--- config.mk ---
export PLATFORM = ihp-sg13g2
export DESIGN_NAME = input_debouncer
export DESIGN_NICKNAME = d
export VERILOG_FILES = /design/src/rtl/debounce_pkg.sv /design/src/rtl/sync2.sv /design/src/rtl/input_debouncer.sv
export SDC_FILE = /design/constraint.sdc
export NUM_CORES = 1
export LEC_CHECK = 0
export ABC_AREA = 1
export BUFFER_PORTS_ARGS = -buffer_cell sg13g2_buf_2
export CORE_AREA = 18 18 81 84
export CTS_CLUSTER_SIZE = 5
export DETAILED_ROUTE_END_ITERATION = 8
export DIE_AREA = 0 0 99 102
export GPL_ROUTABILITY_DRIVEN = 1
export GPL_TIMING_DRIVEN = 0
export PLACE_DENSITY = 0.35
export SLEW_MARGIN = 20
export SYNTH_ARGS = -nofsm -noshare
export SYNTH_HDL_FRONTEND = slang
export SYNTH_SLANG_ARGS = --single-unit
--- constraint.sdc ---
create_clock -name clock -period 1.6 [get_ports clock]
set_clock_uncertainty 0.15 [all_clocks]
set_input_delay 0 -clock clock [delete_from_list [all_inputs] [get_ports clock]]
set_output_delay 0 -clock clock [all_outputs]
set_load 0.01 [all_outputs]
--- src/rtl/debounce_pkg.sv ---
// Shared definitions for the input debouncer: FSM state encodings and default
// qualification parameters.
package debounce_pkg;

    typedef enum logic [1:0] {
        ST_IDLE_LOW  = 2'b00,
        ST_WAIT_HIGH = 2'b01,
        ST_IDLE_HIGH = 2'b11,
        ST_WAIT_LOW  = 2'b10
    } dbnc_state_e;

    localparam int DEFAULT_STABLE_CYCLES = 4;
    localparam int DEFAULT_CNT_WIDTH     = 3;

    // A candidate level is being qualified only in the two WAIT states.
    function automatic logic is_wait_state(input dbnc_state_e st);
        logic wait_s;
        case (st)
            ST_WAIT_HIGH: wait_s = 1'b1;
            ST_WAIT_LOW:  wait_s = 1'b1;
            default:      wait_s = 1'b0;
        endcase
        return wait_s;
    endfunction

endpackage

--- src/rtl/sync2.sv ---
// Two-flop synchronizer for a single asynchronous input bit; shared by every
// asynchronous input in the codebase.
module sync2 (
    input  logic clock,
    input  logic reset,
    input  logic d,
    output logic q
);

    logic sync1_q;
    logic q_q;

    // Back-to-back flops with nothing in between to give the first stage a full cycle to resolve.
    always_ff @(posedge clock or posedge reset) begin
        if (reset) begin
            sync1_q <= 1'b0;
            q_q     <= 1'b0;
        end else begin
            sync1_q <= d;
            q_q     <= sync1_q;
        end
    end

    assign q = q_q;

endmodule

--- src/rtl/input_debouncer.sv ---
// Debounces one raw asynchronous input: synchronizes it, qualifies level changes
// over STABLE_CYCLES consecutive samples, and emits registered rise/fall pulses.
module input_debouncer
    import debounce_pkg::*;
#(
    parameter int STABLE_CYCLES = DEFAULT_STABLE_CYCLES,
    parameter int CNT_WIDTH     = DEFAULT_CNT_WIDTH
) (
    input  logic clock,
    input  logic reset,
    input  logic din,
    output logic dout,
    output logic rise,
    output logic fall,
    output logic busy
);

    localparam logic [CNT_WIDTH-1:0] CNT_ZERO = {CNT_WIDTH{1'b0}};
    localparam logic [CNT_WIDTH-1:0] CNT_ONE  = CNT_WIDTH'(1);
    localparam logic [CNT_WIDTH-1:0] CNT_LAST = CNT_WIDTH'(STABLE_CYCLES - 1);

    if ((STABLE_CYCLES < 2) || (STABLE_CYCLES > (2 ** CNT_WIDTH))) begin : g_param_check
        $error("input_debouncer: STABLE_CYCLES out of range for CNT_WIDTH");
    end

    logic                 s_sync;
    dbnc_state_e          state_q, state_d;
    logic [CNT_WIDTH-1:0] count_q, count_d;
    logic                 dout_q, dout_d;
    logic                 rise_q, rise_d;
    logic                 fall_q, fall_d;

    sync2 u_sync2 (
        .clock (clock),
        .reset (reset),
        .d     (din),
        .q     (s_sync)
    );

    // Next-state logic: any disagreeing sample in a WAIT state drops back to IDLE with the count cleared.
    always_comb begin
        state_d = state_q;
        count_d = count_q;
        dout_d  = dout_q;
        rise_d  = 1'b0;
        fall_d  = 1'b0;
        case (state_q)
            ST_IDLE_LOW: begin
                if (s_sync) begin
                    state_d = ST_WAIT_HIGH;
                    count_d = CNT_ONE;
                end else begin
                    count_d = CNT_ZERO;
                end
            end
            ST_WAIT_HIGH: begin
                if (!s_sync) begin
                    state_d = ST_IDLE_LOW;
                    count_d = CNT_ZERO;
                end else if (count_q == CNT_LAST) begin
                    state_d = ST_IDLE_HIGH;
                    count_d = CNT_ZERO;
                    dout_d  = 1'b1;
                    rise_d  = 1'b1;
                end else begin
                    count_d = count_q + CNT_ONE;
                end
            end
            ST_IDLE_HIGH: begin
                if (!s_sync) begin
                    state_d = ST_WAIT_LOW;
                    count_d = CNT_ONE;
                end else begin
                    count_d = CNT_ZERO;
                end
            end
            ST_WAIT_LOW: begin
                if (s_sync) begin
                    state_d = ST_IDLE_HIGH;
                    count_d = CNT_ZERO;
                end else if (count_q == CNT_LAST) begin
                    state_d = ST_IDLE_LOW;
                    count_d = CNT_ZERO;
                    dout_d  = 1'b0;
                    fall_d  = 1'b1;
                end else begin
                    count_d = count_q + CNT_ONE;
                end
            end
            default: begin
                state_d = ST_IDLE_LOW;
                count_d = CNT_ZERO;
                dout_d  = 1'b0;
            end
        endcase
    end

    // State, counter and output registers; reset clears everything without waiting for a clock.
    always_ff @(posedge clock or posedge reset) begin
        if (reset) begin
            state_q <= ST_IDLE_LOW;
            count_q <= CNT_ZERO;
            dout_q  <= 1'b0;
            rise_q  <= 1'b0;
            fall_q  <= 1'b0;
        end else begin
            state_q <= state_d;
            count_q <= count_d;
            dout_q  <= dout_d;
            rise_q  <= rise_d;
            fall_q  <= fall_d;
        end
    end

    assign dout = dout_q;
    assign rise = rise_q;
    assign fall = fall_q;
    assign busy = is_wait_state(state_q);

endmodule

# Word-level counts from Yosys, hierarchy flattened
# Cells that the tools add are included.
# op_classes
n_addsub	1
eq_ne	12
muxes	24
n_reduce_logical	5
# ops
operator	n
2-to-1 mux 1 bit	12
2-to-1 mux 2 bit	6
one-hot mux 3 bit (4 select lines)	1
2-to-1 mux 3 bit	3
inequality test 2 bit, second input constant	4
one-hot mux 2 bit (4 select lines)	1
AND reduction 5 bit	1
== test 2 bit, second input constant	2
inequality test 2 x 1 -> 1 bit, second input constant	2
AND reduction 4 bit	1
adder 3 x 1 -> 3 bit, second input constant	1
== test 3 x 2 -> 1 bit, second input constant	1
inequality test 3 x 2 -> 1 bit, second input constant	1
inequality test 3 bit, second input constant	1
== test 2 x 1 -> 1 bit, second input constant	1
zero test 2 bit	1
one-hot mux 1 bit (2 select lines)	1
nonzero test 2 bit	1
OR reduction 2 bit	1
# word_totals
regBits	10
elab_cells	49

# Longest topological paths before layout
# Gate-level depths: netlist of the first run.
# logic_depth
word_depth	4
depth_mapped	5

# Cells and area by module
# A second synthesis of the first run with hierarchy kept.
# hier_totals
hier_cells	47
hier_area_um2	791.1
# modules_own_cells
module	n_inst	cells_each	area_each_um2	seq_area_each_um2
input_debouncer	1	44	685.8	391.9
sync2	1	3	105.2	98.0

# Worst setup path before layout of the first run
# Ideal clock, no wire load.
# synth_path
kind	register -> register
startpoint	register state_q[1]
endpoint	register dout_q, in the netlist dout
arrival_ns	0.483
t_required_ns	1.332
setup_slack_ns	0.849
path_stages_with_launch	6
path_cell_list	dfrbpq_1 -> inv_4 -> nor3_2 -> nand2_2 -> nand2_2 -> nand2_2
# synth_via
elab_chain_cells	3
word_cells_on_any_way	9
cone_classes	eq/ne: 6; mux: 1; reduce/logical: 2
# synth_rtl
element	line_no	text
start, declared	input_debouncer.sv:27	dbnc_state_e state_q, state_d;
start signal, assigned	input_debouncer.sv:107	state_q <= state_d;
== test 2 x 1 -> 1 bit / == test 2 bit (equally long branches)	input_debouncer.sv:47	case (state_q)
inequality test 2 x 1 -> 1 bit (no source line), or another cell as far along	--	
AND reduction 5 bit (no source line)	--	
end signal, assigned	input_debouncer.sv:109	dout_q <= dout_d;
end, declared	input_debouncer.sv:29	logic dout_q, dout_d;
# Parallel ways exist; a longest one is shown, timed or not.
# A chain may end at the register's enable or synchronous reset.

==> results of run 1 <==
final cells by class:
cell class	instances	area, sq um
Buffer	1	7.258
Sequential cell	10	489.9
Fill cell	293	3128
Timing Repair Buffer	9	94.35
Inverter	7	43.55
Multi-Input combinational cell	22	219.5
Clock buffer	3	27.22
cells in the mapped netlist, drive strengths merged:
cell and instances:
dfrbpq 10, nand2 10, inv 7, nor2 3, nor3 3, a21oi 1
buf 1, nand3 1, nor2b 1, o21ai 1, xnor2 1, xor2 1
cell families after synthesis:
family / Yosys count
buf+inv: 8
flops: 10
compound gates: 2
xor+xnor: 2
simple gates: 18
sequential cells by signal, indices dropped and copies added, names as in the netlist:
name             flops
u_sync2.q            1
state_q              2
count_q              3
u_sync2.sync1_q      1
fall                 1
dout                 1
rise                 1
worst paths after layout:
check	to	depth (start not counted)	start	slack, ns
max	u_sync2.sync1_q	4	reset	0.68
min	u_sync2.q	0	u_sync2.sync1_q	0.05
max reg2reg	count_q[2]	4	state_q[1]	0.75
min reg2reg	u_sync2.q	0	u_sync2.sync1_q	0.05
max in group clock	count_q[2]	4	state_q[1]	0.75
min in group asynchronous	count_q[2]	3	reset	0.31
power by group through the flow:
stage	combinational (mW)	clock, mW	sequential, mW
2_1_floorplan	0.0743	0	0.432
3_3_place_gp	0.108	0	0.435
3_5_place_dp	0.109	0	0.437
4_1_cts	0.113	0.0944	0.430
5_1_grt	0.127	0.102	0.434
6_report	0.109	0.0901	0.429
metal layers:
metal	vias to the layer above	global-route usage, %	part of all wire [%]	wire length [um]
Metal5	-	0	0	0
Metal4	0	0	0.45	5
Metal3	2	3.196	46	511
Metal2	108	4.607	54	595
Metal1	154	-	-	-
metrics by stage:
stage | total power, mW | area [sq um] | util, % | instances
floorplan | 0.5062 | 760.2 | - | 40
global placement | 0.5430 | 814.7 | 20.32 | 46
detailed placement | 0.5459 | 821.9 | 20.50 | 47
CTS | 0.6374 | 881.8 | 21.99 | 52
global route | 0.6634 | 881.8 | 21.99 | 52
finish | 0.6281 | 881.8 | 21.99 | 52
worst max-delay path, cell delays in order:
cell           delay (ns)
dlygate4sd3_1        0.36
buf_2                0.07
inv_1                0.08
buf_1                0.24
==> flow_metrics.py, run 1 <==
metrics = {
    "outcome": {
        "status": "complete, no violations",
    },
    "sta": {
        "tightestPinTransition_ns": 0.2337,
        "max_freq_mhz": 1091,
        "post-route-period-util_pct": 57.28,
        "relSlewSlack_pct": 90.68,
        "hold_ws_ns": 0.05279,
        "setup_viol": 0,
        "hold_viol_final": 0,
        "drv_fanout": 0,
        "fin_crit_ns": 0.9165,
        "finalMaxSlewViolations": 0,
        "rsz0062_at_grt": "false",
        "finalSetupTns_ns": 0,
        "setup_slack_ns": 0.6835,
    },
    "power": {
        "p_sw_share_pct": 21.38,
        "peakVddDrop_v": 0.001623,
        "intPower_mw": 0.4936,
        "switchingPower_mw": 0.1343,
        "p_leak_nw": 196.3,
        "seqPwrFrac_pct": 68.3,
        "clkPwrFrac_pct": 14.3,
        "powerDensity_nw_per_um2": 712.2,
        "pwr-share-comb_pct": 17.4,
    },
    "clocking": {
        "cts-resized-gates": 0,
        "clk_pin_slew_ns": 0.06,
        "htree_levels": 1,
        "cts-buffers-inserted": 3,
        "cts_setup_buffers": 0,
        "clock_path_buffers": 2,
        "clock_sinks": 10,
        "hold_buffers": 2,
        "cts_tree": "built",
        "cts-root-buf": "buf_2",
        "clk_latency_ns": 0.16,
    },
    "floorplanning": {
        "ios": 7,
        "taps": 0,
        "num_rows": 17,
        "die_h_um": 102,
        "dieWidth_um": 99,
        "initial_core_util_pct": 18.96,
        "die-area_sq_um": 10100,
        "core-area_sq_um": 4010,
    },
    "setup_path": {
        "cp_max_fo": 8,
        "cp-end-kind": "asynchronous set/reset pin",
        "start_kind": "primary input",
        "critPathRequiredTime_ns": 1.43,
        "crit_arrival_ns": 0.74,
        "crit_type": "primary input to asynchronous set/reset pin",
    },
    "grt": {
        "grt_pass1_vias": 303,
        "grt_max_degree": 9,
        "grt_pass1_wl_um": 1951,
        "grt_use_total_pct": 1.919,
        "grt_remaining_overflow": 0,
        "antenna_found_initial": 0,
    },
    "route": {
        "drt-initial-drc-count": 18,
        "vias": 264,
        "drt_first_pass_iters": 3,
        "drcViolationCount": 0,
        "wl_per_cell_um": 21.37,
        "avgViaCountPerCell": 5.077,
        "ant_nets": 0,
        "routed_wl_um": 1111,
    },
    "logic_synthesis": {
        "synth_xor_area_share_pct": 3.819,
        "yosys_warnings": 1,
        "synth_simple_gate_area_share_pct": 22.67,
        "synth.area.top_cells": "dfrbpq_1 64%, nand2_2 7.2%, nand2_1 4.8%, inv_1 4.3%, nor3_1 2.4%",
        "yosysTopAreaCell": "dfrbpq_1",
        "synth_comb_area_leader": "simple AND/OR/NAND/NOR gates",
        "yosys.area.top_type_share_pct": 64.44,
        "yosysUniqueCellTypes": 16,
        "synthesis.area_sq_um": 760.2,
        "ys_seq_elements": 10,
        "synth_area_per_cell_sq_um": 19.01,
        "synth_fp_nets": 43,
        "synthMuxAreaShare_pct": 0,
        "synthCells": 40,
        "seq_area_frac_synth_pct": 64.44,
        "synth_compound_area_share_pct": 2.387,
    },
    "final_layout": {
        "final_net_count": 57,
        "area_growth_pct": 15.99,
        "antenna_cells": 0,
        "final_common_cell": "dfrbpq_1",
        "final_layout_size_suffix_gt1_share_pct": 34.62,
        "final_cell_mix": "10 x dfrbpq_1, 9 x buf_2, 6 x inv_1, 5 x nand2_2, 5 x nand2_1",
    },
    "placement": {
        "place_congestion": 0.4656,
        "io_buffers": 6,
        "dp_slack_ns": 0.7728,
        "dp_hpwl_um": 883.7,
    },
    "flow_run": {
        "max_cap_viol_count": 0,
    },
    "worst_hold_path": {
        "min_path_type": "register to register",
    },
}
Note: power is estimated with default switching activity, not from simulation.
==> run 2, diff against run 1 <==
Clock period 1.6 ns to 0.95 ns, I/O delays scaled along.
==> run 2 against run 1 <==
Against the previous run: count of clock-buffer cells in the layout did not move; die area did not move; register-to-register slack got worse by 0.64 ns; global-route usage barely moved; critical endpoint is now count_q[2]; first-iteration DRC count rose by 5.6%; largest power group unchanged; utilization did not move; non-clock buffer count did not move.
==> flow_metrics.py, run 2 (synthesis results as in run 1) <==
metrics = {
    "outcome": {
        "status": "complete, no violations",
    },
    "sta": {
        "hold_viol_final": 0,
        "relSlewSlack_pct": 90.67,
        "max_freq_mhz": 1187,
        "rsz0062_at_grt": "false",
        "tightestPinTransition_ns": 0.2339,
        "setup_viol": 0,
        "finalSetupTns_ns": 0,
        "post-route-period-util_pct": 88.68,
        "fin_crit_ns": 0.8425,
        "drv_fanout": 0,
        "finalMaxSlewViolations": 0,
    },
    "clocking": {
        "clock_path_buffers": 2,
        "cts-root-buf": "buf_2",
        "cts-buffers-inserted": 3,
        "cts_tree": "built",
        "cts-resized-gates": 0,
        "clk_latency_ns": 0.16,
        "htree_levels": 1,
        "clock_sinks": 10,
        "clk_pin_slew_ns": 0.06,
        "cts_setup_buffers": 0,
    },
    "setup_path": {
        "cp-end-kind": "register",
        "crit_arrival_ns": 0.72,
        "path_buf_inv": 1,
        "critPathRequiredTime_ns": 0.83,
        "cpMaxStageDelayCell": "dfrbpq_1",
        "crit_family": "flip-flops",
        "start_kind": "register",
        "path_cells": "inv_4, nor3_2, nor2_1, nor3_1",
        "crit_type": "register to register",
        "cp_max_fo": 4,
        "cp_slowest_stage_delay_ns": 0.26,
    },
    "floorplanning": {
        "initial_core_util_pct": 18.96,
        "dieWidth_um": 99,
        "num_rows": 17,
        "taps": 0,
        "die-area_sq_um": 10100,
        "die_h_um": 102,
        "ios": 7,
        "core-area_sq_um": 4010,
    },
    "route": {
        "drt_first_pass_iters": 2,
        "ant_nets": 0,
        "wl_per_cell_um": 21.67,
        "drt-initial-drc-count": 19,
        "vias": 266,
        "drcViolationCount": 0,
        "routed_wl_um": 1127,
        "avgViaCountPerCell": 5.115,
    },
    "placement": {
        "dp_hpwl_um": 883.7,
        "dp.cells": 47,
        "io_buffers": 6,
        "place_area_sq_um": 821.9,
        "place_congestion": 0.4656,
    },
    "final_layout": {
        "final_common_cell": "dfrbpq_1",
        "max_flop_register": "count_q",
        "stdcell_count": 52,
        "fin_area_sq_um": 881.8,
        "final_cell_mix": "10 x dfrbpq_1, 9 x buf_2, 6 x inv_1, 5 x nand2_2, 5 x nand2_1",
        "final_net_count": 57,
        "largest_registers": "count_q: 3 flops, state_q: 2 flops",
        "fin_util_pct": 21.99,
        "antenna_cells": 0,
        "area_growth_pct": 15.99,
        "largest_reg_flops": 3,
        "final_layout_size_suffix_gt1_share_pct": 34.62,
    },
    "grt": {
        "grt_pass1_vias": 302,
        "grt_pass1_wl_um": 1987,
        "grt_use_total_pct": 1.940,
        "antenna_found_initial": 0,
        "grt_remaining_overflow": 0,
        "grt_max_degree": 9,
    },
    "flow_run": {
        "max_cap_viol_count": 0,
    },
    "power": {
        "peakVddDrop_v": 0.002818,
        "p_leak_nw": 196.3,
        "powerDensity_nw_per_um2": 1196,
    },
    "worst_hold_path": {
        "min_path_type": "register to register",
    },
}
-- run 2: per-stage QoR --
stage,worst slack [ns],hold slack [ns],total power [mW]
after floorplan,0.1990,-0.1178,0.8525
after global placement,0.1130,-0.05546,0.9146
after detailed placement,0.1228,-0.05522,0.9194
after CTS,0.09744,0.05488,1.074
after global routing,0.02429,0.05884,1.117
final,0.1075,0.05197,1.055
-- run 2: worst paths after layout --
| check | start | to | slack [ns] | cells after the start |
|---|---|---|---|---|
| worst max-delay path | state_q[1] | count_q[2] | 0.11 | 4 |
| worst min-delay path | u_sync2.sync1_q | u_sync2.q | 0.05 | 0 |
| worst max register to register | state_q[1] | count_q[2] | 0.11 | 4 |
| worst min register to register | u_sync2.sync1_q | u_sync2.q | 0.05 | 0 |
| max in group asynchronous | reset | state_q[1] | 0.32 | 3 |
| min in group asynchronous | reset | count_q[1] | 0.16 | 3 |
-- run 2: cell type report --
class | count | area [sq um]
flip-flops and latches | 10 | 489.9
multi-input cells | 22 | 219.5
plain buffers | 1 | 7.258
repair buffers | 9 | 94.35
clock buffers | 3 | 27.22
fillers | 293 | 3128
inverters | 7 | 43.55
-- run 2: report_power, final --
| group | switching [mW] | internal (mW) |
|---|---|---|
| clock network | 0.0858 | 0.0629 |
| registers | 0.0506 | 0.672 |
| logic | 0.0871 | 0.0968 |
| total | 0.223 | 0.831 |
-- run 2: worst register-to-register path, stage delays in order, from the launching register on --
cell      delay [ns]
dfrbpq_1        0.26
inv_4           0.05
nor3_2          0.10
nor2_1          0.07
nor3_1          0.09
-- run 2: metal layers --
layer | part of all wire, % | wire length (um) | vias to the layer above | GRT usage (%)
Metal1 | - | - | 153 | -
Metal3 | 45 | 510 | 2 | 3.196
Metal2 | 54 | 610 | 111 | 4.701
Metal5 | 0 | 0 | - | 0
Metal4 | 0.44 | 5 | 0 | 0
-- run 2: what timing repair did --
action                                  4_1_cts  5_1_grt
hold buffers                                  2        0
hold endpoints to repair                      3        0
endpoints found under the setup margin        0        0
==> run 3, diff against run 2 <==
Settings changed: ABC_AREA 1 to default.
==> run 3 against run 2 <==
Against the previous run: count of clock-buffer cells in the layout unchanged; area after synthesis down 1.2%; sequential share of layout area down 0.96 points; hold slack worse by 0.00051 ns.
==> flow_metrics.py, run 3 <==
metrics = {
    "sta": {
        "hold_ws_ns": 0.05146,
        "max_freq_mhz": 1130,
        "post-route-period-util_pct": 93.18,
        "setup_slack_ns": 0.06479,
        "hold_viol_final": 0,
        "tightestPinTransition_ns": 0.1185,
        "setup_viol": 0,
        "finalMaxSlewViolations": 0,
        "relSlewSlack_pct": 95.27,
        "drv_fanout": 0,
        "rsz0062_at_grt": "true",
        "finalSetupTns_ns": 0,
        "fin_crit_ns": 0.8852,
    },
    "logic_synthesis": {
        "yosys.area.top_type_share_pct": 65.22,
        "seq_area_frac_synth_pct": 65.22,
        "synth_common_cells": "10 x dfrbpq_1, 5 x nand2_1, 4 x o21ai_1",
        "yosys_warnings": 1,
        "synth_area_per_cell_sq_um": 20.87,
        "synth.area.top_cells": "dfrbpq_1 65%, nand3b_1 5.1%, nand2_1 4.8%, o21ai_1 4.8%, xor2_1 3.9%",
        "ys_seq_elements": 10,
        "yosysUniqueCellTypes": 17,
        "synthesis.area_sq_um": 751.2,
        "ys.flop_type": "dfrbpq_1",
        "synth_fp_nets": 39,
        "synthCells": 36,
        "yosys.cell_count.top_type": "dfrbpq_1",
        "yosysTopAreaCell": "dfrbpq_1",
    },
    "worst_hold_path": {
        "min_path_type": "register to register",
    },
    "final_layout": {
        "n_fill_cell": 295,
        "final_net_count": 55,
        "final_layout_size_suffix_gt1_share_pct": 34.00,
        "antenna_cells": 0,
        "fin_util_pct": 22.62,
        "final_common_cell": "buf_2",
        "stdcell_count": 50,
        "largest_reg_flops": 3,
        "max_flop_register": "count_q",
        "largest_registers": "count_q: 3 flops, state_q: 2 flops",
        "final_cell_mix": "10 x buf_2, 7 x dfrbpq_1, 5 x nand2_1, 4 x o21ai_1",
        "regArea_sq_um": 495.3,
        "multi_input_area_sq_um": 230.4,
        "fin_area_sq_um": 907.2,
        "area_growth_pct": 20.77,
    },
    "route": {
        "wl_per_cell_um": 21.58,
        "avgViaCountPerCell": 5.580,
        "drcViolationCount": 0,
        "routed_wl_um": 1079,
        "ant_nets": 0,
        "dr_wl_metal3_um": 553,
        "drt-metal2-wl_um": 526,
        "vias": 279,
        "drt_first_pass_iters": 3,
        "drt-initial-drc-count": 18,
        "routed-wl-metal4_um": 0,
    },
    "clocking": {
        "htree_levels": 1,
        "cts_tree": "built",
        "clk_latency_ns": 0.16,
        "cts-buffers-inserted": 3,
        "cts-root-buf": "buf_2",
        "clock_path_buffers": 2,
        "clock_sinks": 10,
        "clk_pin_slew_ns": 0.06,
    },
    "grt": {
        "grt_pass1_wl_um": 1814,
        "grt_pass1_vias": 295,
        "grt_max_degree": 9,
        "grt_remaining_overflow": 0,
        "antenna_found_initial": 0,
        "grt_use_total_pct": 1.846,
    },
    "power": {
        "peakVddDrop_v": 0.004296,
        "powerDensity_nw_per_um2": 841.8,
        "p_leak_nw": 195.5,
        "finalPower_mw": 0.7637,
    },
    "placement": {
        "dp_hpwl_um": 827.7,
        "dp.cells": 44,
        "place_area_sq_um": 820.1,
        "io_buffers": 6,
        "place_congestion": 0.4703,
        "dp_slack_ns": -0.09702,
    },
    "floorplanning": {
        "die-area_sq_um": 10100,
        "ios": 7,
        "initial_core_util_pct": 18.73,
        "core-area_sq_um": 4010,
        "die_h_um": 102,
        "num_rows": 17,
        "taps": 0,
        "dieWidth_um": 99,
    },
    "setup_path": {
        "critPathRequiredTime_ns": 0.84,
        "cp_max_fo": 6,
        "crit_arrival_ns": 0.78,
        "start_kind": "register",
        "cp-end-kind": "register",
        "crit_type": "register to register",
    },
    "outcome": {
        "status": "complete, no violations",
    },
    "flow_run": {
        "max_cap_viol_count": 0,
    },
}
run 3: what timing repair did:
item                                    4_1_cts  5_1_grt
pin swaps                                     1        3
hold buffers                                  2        0
endpoints found under the hold margin         3        0
cloned                                        0        0
endpoints found under the setup margin        5       12
gates resized for setup                       3        5
setup buffers                                 0        2
run 3: cell families after synthesis:
group / synth area share [%]
AO/OA/AOI/OAI: 6.039
XOR/XNOR: 3.865
AND/OR/NAND/NOR: 20.05
flip-flops: 65.22
buffers and inverters: 4.831
run 3: power by group:
group | switching (mW) | internal, mW
combinational | 0.0196 | 0.0263
sequential | 0.00789 | 0.567
clock | 0.0795 | 0.0627
total | 0.107 | 0.656
run 3: layout make-up:
cell class | instances | area share (%)
clock buffer | 3 | 3.000
inverter | 1 | 0.6000
sequential | 10 | 54.60
timing repair buffer | 12 | 15.60
buffer | 1 | 0.8000
multi-input combinational | 23 | 25.40
run 3: worst max-delay path, cell delays in order (launching register included):
cell      delay, ns
dfrbpq_2       0.21
nand2b_2       0.13
o21ai_1        0.13
and3_1         0.14
run 3: worst paths after layout:
path | cells past startpoint | slack (ns) | from | to
max | 3 | 0.06 | u_sync2.q | count_q[2]
min | 0 | 0.05 | u_sync2.sync1_q | u_sync2.q
max reg2reg | 3 | 0.06 | u_sync2.q | count_q[2]
min reg2reg | 0 | 0.05 | u_sync2.sync1_q | u_sync2.q
max in group asynchronous | 4 | 0.12 | reset | dout
min in group asynchronous | 3 | 0.32 | reset | state_q[1]
run 3: layer usage:
metal / global-route usage (%) / vias to the layer above / share of wire, %
Metal1: - / 154 / -
Metal2: 3.996 / 125 / 49
Metal3: 3.419 / 0 / 51
Metal4: 0 / 0 / 0
Metal5: 0 / - / 0
